===== config.mk =====
export PLATFORM = ihp-sg13g2
export DESIGN_NAME = bias_relu
export DESIGN_NICKNAME = d
export VERILOG_FILES = /design/src/rtl/bias_relu.sv
export SDC_FILE = /design/constraint.sdc
export NUM_CORES = 1
export LEC_CHECK = 0
export BUFFER_PORTS_ARGS = -buffer_cell sg13g2_buf_2
export CAP_MARGIN = 30
export CORE_MARGIN = 20
export CORE_UTILIZATION = 52
export DETAILED_ROUTE_END_ITERATION = 10
export GPL_TIMING_DRIVEN = 0
export PLACE_DENSITY_LB_ADDON = 0.08
export SYNTH_ARGS = -nofsm -noshare
export SYNTH_HDL_FRONTEND = slang
export SYNTH_SLANG_ARGS = --single-unit

===== constraint.sdc =====
create_clock -name clk -period 13.5 [get_ports clk]
set_clock_uncertainty 0.2 [all_clocks]
set_input_delay 2.025 -clock clk [delete_from_list [all_inputs] [get_ports clk]]
set_output_delay 2.025 -clock clk [all_outputs]
set_load 0.01 [all_outputs]

===== src/rtl/bias_relu.sv =====
// bias_relu: per-lane saturating bias add followed by optional ReLU.
//
// Two-stage valid/avail pipeline that processes a configured number of words.
//   clk        - rising-edge clock
//   rst        - asynchronous active-low reset (release synchronised internally)
//   configure  - load num_items/bias_in/relu_en while idle
//   num_items  - number of words to process in this run
//   bias_in    - per-lane signed bias, lane i at [i*DATA_WIDTH +: DATA_WIDTH]
//   relu_en    - clamp negative results to zero
//   data_in    - input word, valid_in qualifies it, avail_out accepts it
//   data_out   - output word, valid_out qualifies it, avail_in accepts it
//   done       - one-cycle pulse after the last configured word leaves
module bias_relu #(
  parameter int unsigned NUM_INPUTS    = 8,
  parameter int unsigned DATA_WIDTH    = 8,
  parameter int unsigned LOG_MAX_ITEMS = 16
) (
  input  logic                             clk,
  input  logic                             rst,
  input  logic                             configure,
  input  logic [LOG_MAX_ITEMS-1:0]         num_items,
  input  logic [NUM_INPUTS*DATA_WIDTH-1:0] bias_in,
  input  logic                             relu_en,
  input  logic [NUM_INPUTS*DATA_WIDTH-1:0] data_in,
  input  logic                             valid_in,
  output logic                             avail_out,
  output logic [NUM_INPUTS*DATA_WIDTH-1:0] data_out,
  output logic                             valid_out,
  input  logic                             avail_in,
  output logic                             done
);

  localparam int unsigned VW = NUM_INPUTS * DATA_WIDTH;

  typedef enum logic [1:0] {IDLE, RUN, DONE} state_t;

  state_t                   state, state_next;
  logic [1:0]               rst_sync;
  logic                     rst_n;
  logic [LOG_MAX_ITEMS-1:0] cfg_num;
  logic [VW-1:0]            cfg_bias;
  logic                     cfg_relu;
  logic [LOG_MAX_ITEMS-1:0] in_cnt, out_cnt;
  logic                     s1_valid, s2_valid;
  logic [VW-1:0]            s1_data, s2_data;
  logic [VW-1:0]            s1_next, s2_next;
  logic                     in_xfer, out_xfer, s1_adv;

  logic signed [DATA_WIDTH-1:0] lane_a, lane_b, lane_r;
  logic signed [DATA_WIDTH:0]   lane_sum;

  // Assertion is immediate; release reaches the core two edges later.
  always_ff @(posedge clk or negedge rst) begin
    if (!rst) rst_sync <= '0;
    else      rst_sync <= {rst_sync[0], 1'b1};
  end
  assign rst_n = rst_sync[1];

  assign out_xfer  = s2_valid && avail_in;
  assign s1_adv    = !s2_valid || out_xfer;
  assign avail_out = (state == RUN) && (in_cnt < cfg_num) && (!s1_valid || s1_adv);
  assign in_xfer   = valid_in && avail_out;
  assign data_out  = s2_data;
  assign valid_out = s2_valid;
  assign done      = (state == DONE);

  // Stage-1 arithmetic: one guard bit detects overflow per lane.
  always_comb begin
    s1_next  = '0;
    lane_a   = '0;
    lane_b   = '0;
    lane_sum = '0;
    for (int unsigned i = 0; i < NUM_INPUTS; i++) begin
      lane_a   = data_in[i*DATA_WIDTH +: DATA_WIDTH];
      lane_b   = cfg_bias[i*DATA_WIDTH +: DATA_WIDTH];
      lane_sum = {lane_a[DATA_WIDTH-1], lane_a} + {lane_b[DATA_WIDTH-1], lane_b};
      if (lane_sum[DATA_WIDTH] != lane_sum[DATA_WIDTH-1])
        s1_next[i*DATA_WIDTH +: DATA_WIDTH] = lane_sum[DATA_WIDTH]
          ? {1'b1, {(DATA_WIDTH-1){1'b0}}} : {1'b0, {(DATA_WIDTH-1){1'b1}}};
      else
        s1_next[i*DATA_WIDTH +: DATA_WIDTH] = lane_sum[DATA_WIDTH-1:0];
    end
  end

  // Stage-2 ReLU.
  always_comb begin
    s2_next = '0;
    lane_r  = '0;
    for (int unsigned i = 0; i < NUM_INPUTS; i++) begin
      lane_r = s1_data[i*DATA_WIDTH +: DATA_WIDTH];
      s2_next[i*DATA_WIDTH +: DATA_WIDTH] = (cfg_relu && lane_r[DATA_WIDTH-1]) ? '0 : lane_r;
    end
  end

  always_comb begin
    state_next = state;
    case (state)
      IDLE: if (configure) state_next = (num_items == '0) ? DONE : RUN;
      RUN:  if (out_xfer && (out_cnt == cfg_num - LOG_MAX_ITEMS'(1))) state_next = DONE;
      DONE: state_next = IDLE;
      default: state_next = IDLE;
    endcase
  end

  always_ff @(posedge clk or negedge rst_n) begin
    if (!rst_n) state <= IDLE;
    else        state <= state_next;
  end

  always_ff @(posedge clk or negedge rst_n) begin
    if (!rst_n) begin
      cfg_num  <= '0;
      cfg_bias <= '0;
      cfg_relu <= 1'b0;
      in_cnt   <= '0;
      out_cnt  <= '0;
    end else if (state == IDLE && configure) begin
      cfg_num  <= num_items;
      cfg_bias <= bias_in;
      cfg_relu <= relu_en;
      in_cnt   <= '0;
      out_cnt  <= '0;
    end else begin
      if (in_xfer) in_cnt <= in_cnt + LOG_MAX_ITEMS'(1);
      if (out_xfer && out_cnt < cfg_num) out_cnt <= out_cnt + LOG_MAX_ITEMS'(1);
    end
  end

  always_ff @(posedge clk or negedge rst_n) begin
    if (!rst_n) begin
      s1_valid <= 1'b0;
      s1_data  <= '0;
      s2_valid <= 1'b0;
      s2_data  <= '0;
    end else begin
      if (in_xfer) begin
        s1_valid <= 1'b1;
        s1_data  <= s1_next;
      end else if (s1_adv) begin
        s1_valid <= 1'b0;
      end
      if (s1_adv) begin
        s2_valid <= s1_valid;
        if (s1_valid) s2_data <= s2_next;
      end
    end
  end

endmodule


=== Yosys cells after proc, flatten, opt, wreduce, memory -nomap -nowiden ===
Cells that the tools add are included.

* Mux-type cells: 34
* Add/subtract/negate cells: 11
* Reductions and logical operators: 26
* Order comparisons: 2
* Eq/ne operators: 13

{| class="wikitable"
|+ Operators with widths
! kind !! number
|-
| 8-bit 2-to-1 mux || 24
|-
| 8-bit by 8-bit adder with 9-bit output || 8
|-
| 16-bit 2-to-1 mux || 4
|-
| 16-bit by 1-bit adder with 16-bit output (second input constant) || 2
|-
| 16-bit < comparator || 2
|-
| 16-bit equality test || 1
|-
| 16-bit zero test || 1
|-
| 16-bit by 1-bit subtractor with 16-bit output (second input constant) || 1
|-
| 1-bit logical AND || 15
|-
| 1-bit inequality test || 8
|-
| 2-bit 2-to-1 mux || 3
|-
| 2-bit nonzero test || 3
|-
| 2-bit case mux with 2 select lines || 1
|-
| 2-bit AND reduction || 2
|-
| 2-bit by 1-bit equality test with 1-bit output (second input constant) || 1
|-
| 2-bit equality test (second input constant) || 1
|-
| 1-bit zero test || 2
|-
| 2-bit zero test || 1
|-
| 1-bit logical OR || 2
|-
| 1-bit 2-to-1 mux || 2
|-
| 2-bit by 1-bit inequality test with 1-bit output (second input constant) || 1
|-
| 2-bit inequality test (second input constant) || 1
|}

* Output and inout bits: 67
* Input port bits: 150
* Bits in registers: 247
* Word-level logic and storage cells: 97

=== Depth between registers and ports, before layout ===
Gate-level depths: netlist of the first run.

* Word-level depth: 7
* Depth in mapped cells: 11

=== Worst setup path before layout of the first run ===
No wires, ideal clock.

* Path kind: input to output
* Start point: in avail_in
* End point: out avail_out
* Buffers on the path: 0
* Arrival: 2573 ps
* Slack: 8702 ps
* Stages: 5
* Required time: 11275 ps
* Path through: nand3b_1 inv_1 nor4_2 nand4_1 o21ai_1

* Cells in the longest elaborated chain, start to end: 4

{| class="wikitable"
|+ Ends and longest elaborated chain
! element !! line !! RTL
|-
| start, declared || 29 || <nowiki>input logic avail_in,</nowiki>
|-
| 1-bit logical AND || 59 || <nowiki>assign out_xfer = s2_valid && avail_in;</nowiki>
|-
| 1-bit logical OR || 60 || <nowiki>assign s1_adv = !s2_valid || out_xfer;</nowiki>
|-
| 1-bit logical OR || 61 || <nowiki>assign avail_out = (state == RUN) && (in_cnt < cfg_num) && (!s1_valid || s1_adv);</nowiki>
|-
| 1-bit logical AND || 61 ||
|-
| end, declared || 26 || <nowiki>output logic avail_out,</nowiki>
|}

Every way passes these cells.

=== Worst setup path after layout of the first run ===
Ends and elaborated chain as after synthesis.

==> results of run 1 <==
metrics by stage:
step	instance area, µm²	instances
after global placement	27200	1788
after detailed placement	27900	1882
after floorplan	25200	1576
final	29500	1925
after global routing	29500	1925
after CTS	29500	1925
registers in the layout, summed over array words and instances (netlist names):
signal / cells
s1_data: 64
cfg_relu: 1
in_cnt: 16
cfg_num: 16
out_cnt: 16
rst_sync: 2
valid_out: 1
cfg_bias: 64
data_out: 64
s1_valid: 1
state: 2
how the worst max path moves through the flow:
stage	startpoint	endpoint	cells after the start
2_1_floorplan	avail_in	avail_out	5
6_report	avail_in	avail_out	7
3_3_place_gp	rst_sync[1]	cfg_bias[59]	0
4_1_cts	avail_in	avail_out	7
5_1_grt	avail_in	avail_out	7
3_5_place_dp	avail_in	avail_out	7
power groups by stage:
stage               Sequential (mW)  Combinational [mW]  Clock (mW)
finish                        0.935              0.0532       0.613
global route                  0.935              0.0586       0.642
CTS                           0.935              0.0532       0.616
detailed placement            0.942              0.0527           0
global placement              0.968              0.0387           0
floorplan                     0.960              0.0180           0
cell usage after synthesis, types with 2 or more instances:
cell type  instances
nand3_1          109
xnor2_1           80
buf_1             82
nand3b_1           8
buf_4              2
nor3_1            40
nand4_1           19
mux2_1            94
inv_1            152
nor2b_1           24
a221oi_1          28
nor4_1            12
xor2_1            34
or4_1              2
a21oi_1           39
and3_1             7
and2_1            36
a21o_1            29
or2_1             23
and4_1             4
nor4_2             2
o21ai_1          162
mux2_2             4
or3_1             14
dfrbpq_1         247
buf_2             17
nand2_1          124
nor2_1            82
nand2b_1          33
a22oi_1           63
cells by family after synthesis:
| group | count (synthesis) | share of synthesized area (%) |
|---|---|---|
| DFF | 247 | 47.9 |
| and+or+nand+nor | 541 | 18.9 |
| muxes | 98 | 7.07 |
| buffers and inverters | 254 | 6.54 |
| AOI/OAI and AO/OA | 321 | 13.0 |
| xor gates and xnor gates | 114 | 6.56 |
| other | 1 | 0.0288 |
cell type report:
class / count / area share [%]
clock buffer: 41 / 5.63
buffer: 102 / 2.79
timing repair buffer: 307 / 8.88
inverter: 152 / 2.80
clock inverter: 1 / 0.0184
tie: 1 / 0.0246
sequential: 247 / 41.0
multi-input combinational: 1074 / 38.9
timing repair:
item / in CTS / in global routing
hold endpoints to repair: 1 / 0
setup buffers: 0 / 0
hold buffers: 1 / 0
worst max-delay path: stages:
cell,delay [ns]
buf_2,0.10
nand3b_1,0.11
inv_1,0.08
nor4_2,0.19
nand4_1,0.16
o21ai_1,0.16
buf_2,0.12
per-layer routing:
layer | vias up | track usage, % | wire length (µm)
Metal3 | 201 | 17.3 | 25200
Metal2 | 5468 | 26.2 | 29500
Metal4 | 0 | 0 | 859
Metal5 | - | 0 | 0
Metal1 | 6266 | - | -
==> flow_summary.yaml, run 1 <==
global_route:
  antenna_found_initial: 0
  grt_max_degree: 9
  grt_pass1_vias: 12274
  grt_overflow: 0
  grt_pass1_wl_mm: 85.2
  track_usage_pct: 10.7
place:
  gp_congestion: 0.577
  post-place-ws_ns: 8.33
  place_hpwl_mm: 43.9
  portBuffers: 212
cells_and_area:
  layout_commonest_cell: "dfrbpq_1"
  post-route-util_pct: 62.4
  drive_gt1_share_pct: 14.6
  syn_to_final_growth_pct: 17.0
  multi_input_area_um2: 11500
  antenna_cells: 0
  regArea_um2: 12100
  nFillCells: 2490
  nNetsFinal: 2075
  final_cell_mix: "247 x dfrbpq_1, 229 x buf_2, 176 x buf_1"
power:
  irDropWorstVdd_mv: 1.63
  leakagePower_nw: 1280
  seq_power_share_pct: 58.4
  comb_power_share_pct: 3.3
  switching_share_pct: 15.6
  p_per_area_nw_per_um2: 54.2
  p_sw_uw: 249
  p_int_mw: 1.35
  clock_power_share_pct: 38.3
  finalPower_mw: 1.60
detailed_routing:
  drc_errors: 0
  first_pass_iters: 4
  initialDrtViolationCount: 587
  ant_nets: 0
  vias: 11935
  wl_mm: 55.5
  wire_per_inst_um: 28.8
  viasPerCell: 6.20
die:
  ios: 217
  tap-cell-count: 0
  start_util_pct: 53.3
  die_w_um: 260
  core_area_um2: 47400
  num_rows: 57
  dieArea_um2: 67800
  die_height_um: 260
clock_tree:
  cts_tree: "built"
  h-tree-depth: 3
  ctsResizeCount: 0
  cts_made_buffers: 40
  clock_path_buffers: 3
  root_buffer: "buf_8"
  cts.clk_slew.worst_paths_ns: 0.02
  clk_latency_ns: 0.30
  clkSinkCount: 247
timing:
  setup_violations: 0
  slew_violations: 0
  period_needed_ns: 5.18
  max_freq_mhz: 193
  rsz0062_at_grt: "no"
  drv_fanout: 0
  max_slew.worst_pin.slew_ns: 0.456
  whs_ns: 0.0793
  hold_violations: 0
  fin_crit_sh_pct: 38.3
  timing.setup.tns_ns: 0
  relSlewSlack_pct: 81.8
  worst_slack_ns: 8.32
logic_synthesis:
  synthCells: 1576
  yosysWarnings: 1
  yosys.area.top_type: "dfrbpq_1"
  ys_seq_area_share_pct: 47.9
  syn_nets: 1726
  synth_area_um2: 25200
  synth.distinct_cells: 34
  synthFlopType: "dfrbpq_1"
  synth_top_area_share_pct: 47.9
  avgSynthCellArea_um2: 16.0
  synth_seq_cells: 247
  synth_area_leaders: "dfrbpq_1 48%, mux2_1 6.8%, o21ai_1 5.8%"
min_path:
  min_from: "s1_data[54]"
  hp-class: "flip-flop to flip-flop"
  whs_endpoint: "data_out[54]"
  hold_depth: 2
run:
  cap_violations: 0
status:
  status: "finished, final reports clean"
critical_path:
  arrival_ns: 2.95
  crit_required_ns: 11.27
  rr_startpoint: "cfg_num[9]"
  crit_fanout: 4
  reg2reg_slack_ns: 10.65
  worstSetupStartpointType: "primary input"
  r2r_cells: 14
  cp-end-kind: "output port"
  worstSetupPathType: "primary input to output port"
  r2r-end: "s1_data[5]"
(Power assumes the default switching activity.)
==> run 2: changes to the inputs <==
Settings changed: ABC_AREA set to 1.
Clock period 13.5 ns to 4.6 ns, I/O delays scaled along.
==> run 2 against run 1 <==
  * Utilization is 0.27 points higher
  * Final area is 3.1% lower
  * Sequential power grew to 4.8 times the previous value
  * Clock-buffer cell count stayed put
  * Combinational power grew to 54 times the previous value
  * Global-route usage is 0.37 points lower
  * Via count is 5.8% lower
  * Non-clock buffer count is 26 lower
  * Critical endpoint is now cfg_num[4]
  * Highest routed layer unchanged
==> flow_summary.yaml, run 2 <==
status:
  status: "finished, final reports clean"
cells_and_area:
  nFillCells: 2430
  final_cell_mix: "584 x nand2_1, 246 x dfrbpq_1, 226 x buf_2"
  drive_gt1_share_pct: 15.2
  layout_commonest_cell: "nand2_1"
  instances_no_fill: 1992
  syn_to_final_growth_pct: 17.8
  antenna_cells: 0
  regArea_um2: 12100
  multi_input_area_um2: 10900
  nNetsFinal: 2142
detailed_routing:
  initialDrtViolationCount: 437
  drc_errors: 0
  vias: 11248
  first_pass_iters: 5
  wl_metal2_mm: 27.3
  metal4_length_mm: 1.10
  wire_per_inst_um: 25.9
  viasPerCell: 5.65
  ant_nets: 0
  wl_metal3_mm: 23.1
  wl_mm: 51.5
logic_synthesis:
  synth.distinct_cells: 30
  synth_seq_cells: 247
  ys_top_cells_by_count: "584 x nand2_1, 247 x dfrbpq_1, 138 x inv_1, 116 x o21ai_1, 115 x nand3_1"
  synth_area_um2: 24300
  syn_nets: 1787
  synthFlopType: "dfrbpq_1"
  synth_area_leaders: "dfrbpq_1 50%, nand2_1 17%, xor2_1 5.3%"
  avgSynthCellArea_um2: 14.8
  yosysWarnings: 1
  synthCells: 1637
  ys_seq_area_share_pct: 49.8
  synth_top_area_share_pct: 49.8
  yosys.area.top_type: "dfrbpq_1"
  yosys.cell_count.top_type: "nand2_1"
power:
  p_int_mw: 6.54
  p_sw_mw: 2.64
  comb_power_share_pct: 31.2
  switching_share_pct: 28.7
  leakagePower_nw: 1230
  finalPower_mw: 9.18
  clock_power_share_pct: 19.4
  seq_power_share_pct: 49.4
  irDropWorstVdd_mv: 11.3
  p_per_area_nw_per_um2: 321
critical_path:
  crit_required_ns: 4.56
  critPathTopFamily: "buffers and inverters"
  cpMostUsedCell: "buf_1"
  arrival_ns: 2.40
  crit_fanout: 8
  worstSetupPathType: "primary input to flip-flop"
  cp-end-kind: "flip-flop"
  cpMaxStageDelayCell: "buf_1"
  cp_slowest_stage_delay_ns: 0.29
  worstSetupStartpointType: "primary input"
  worstPathCellList: "buf_2, inv_1, nor3_1, buf_1, buf_1, buf_1, buf_1, buf_1, buf_1, o21ai_1"
  critPathBufInv: 8
die:
  tap-cell-count: 0
  ios: 217
  start_util_pct: 53.1
  core_area_um2: 45700
  die_w_um: 256
  num_rows: 56
  die_height_um: 256
  dieArea_um2: 65600
timing:
  fin_crit_sh_pct: 53.0
  setup_violations: 0
  worst_slack_ns: 2.16
  hold_violations: 0
  max_slew.worst_pin.slew_ns: 0.333
  rsz0062_at_grt: "no"
  max_freq_mhz: 410
  drv_fanout: 0
  period_needed_ns: 2.44
  timing.setup.tns_ns: 0
  slew_violations: 0
  relSlewSlack_pct: 86.7
run:
  cap_violations: 0
global_route:
  grtUsagemetal3_pct: 16.6
  grt_use_metal4_pct: 0.140
  grt_max_degree: 9
  grt_pass1_wl_mm: 78.9
  metal2_usage_pct: 25.3
  grt_busiest_layer: "Metal2"
  antenna_found_initial: 0
  track_usage_pct: 10.3
  grt_pass1_vias: 11599
  grt_overflow: 0
place:
  post-place-ws_ns: 1.70
  dp.cells: 1950
  gp_congestion: 0.532
  place_hpwl_mm: 41.6
  portBuffers: 216
clock_tree:
  cts_setup_buffers: 0
  ctsResizeCount: 0
  cts.clk_slew.worst_paths_ns: 0.03
  clk_latency_ns: 0.30
  cts_tree: "built"
  h-tree-depth: 3
  root_buffer: "buf_8"
  cts_made_buffers: 40
  postCtsHoldBufs: 0
  clock_path_buffers: 3
  clkSinkCount: 247
min_path:
  hp-class: "flip-flop to flip-flop"
## run 2: changes by cell type in the layout (fill, tap and decap cells not counted), moves of 23 or more
cell      change
o21ai_1      -46
a221oi_1     -28
or2_1        -23
xor2_1       +55
nor2_1       -25
xnor2_1      -46
nand2_1     +460
and2_1       -33
a21o_1       -26
nor3_1       -24
a22oi_1      -52
mux2_1       -37
## run 2: routing by layer
metal,vias to the layer above,share of wire [%]
Metal1,6092,-
Metal2,5007,53
Metal3,149,45
Metal4,0,2.1
Metal5,-,0
## run 2: path summary, 6_finish.rpt
check / cells after the start / endpoint / from / slack [ns]
max: 10 / cfg_num[4] / configure / 2.16
min: 0 / rst_sync[1] / rst_sync[0] / 0.0003
max reg2reg: 23 / s1_data[39] / cfg_num[0] / 2.17
min reg2reg: 0 / rst_sync[1] / rst_sync[0] / 0.0003
max in group asynchronous: 5 / data_out[29] / rst_sync[1] / 2.89
min in group asynchronous: 1 / rst_sync[1] / rst / 0.37
## run 2: power by group through the flow
stage,Clock (mW),Sequential [mW],Combinational (mW)
after global placement,0,4.59,2.70
after CTS,1.79,4.53,2.89
final,1.78,4.53,2.87
after detailed placement,0,4.55,2.87
after global routing,1.87,4.60,3.23
after floorplan,0,4.53,1.97
## run 2: kinds of logic after synthesis
kind of cell	after synthesis	synth area share, %
XOR/XNOR	123	7.35
flip-flops	247	49.8
multiplexers	57	4.26
buffers and inverters	211	5.47
AND/OR/NAND/NOR	848	27.4
AO/OA/AOI/OAI	150	5.73
other	1	0.0299
## run 2: cell type report
type,count,area share [%]
buffer,70,1.95
clock buffer,41,5.81
clock inverter,1,0.0190
inverter,141,2.70
multi-input combinational,1178,37.9
sequential,247,42.3
tie,1,0.0253
timing repair buffer,313,9.30
## run 2: metrics by stage
step	hold WS [ns]	area [µm²]	util, %
3_3_place_gp	-0.0146	26300	57.4
3_5_place_dp	-0.00364	27000	59.0
6_report	0.000282	28600	62.6
5_1_grt	0.00858	28600	62.6
4_1_cts	0.00373	28600	62.6
2_1_floorplan	-0.0164	24300	-
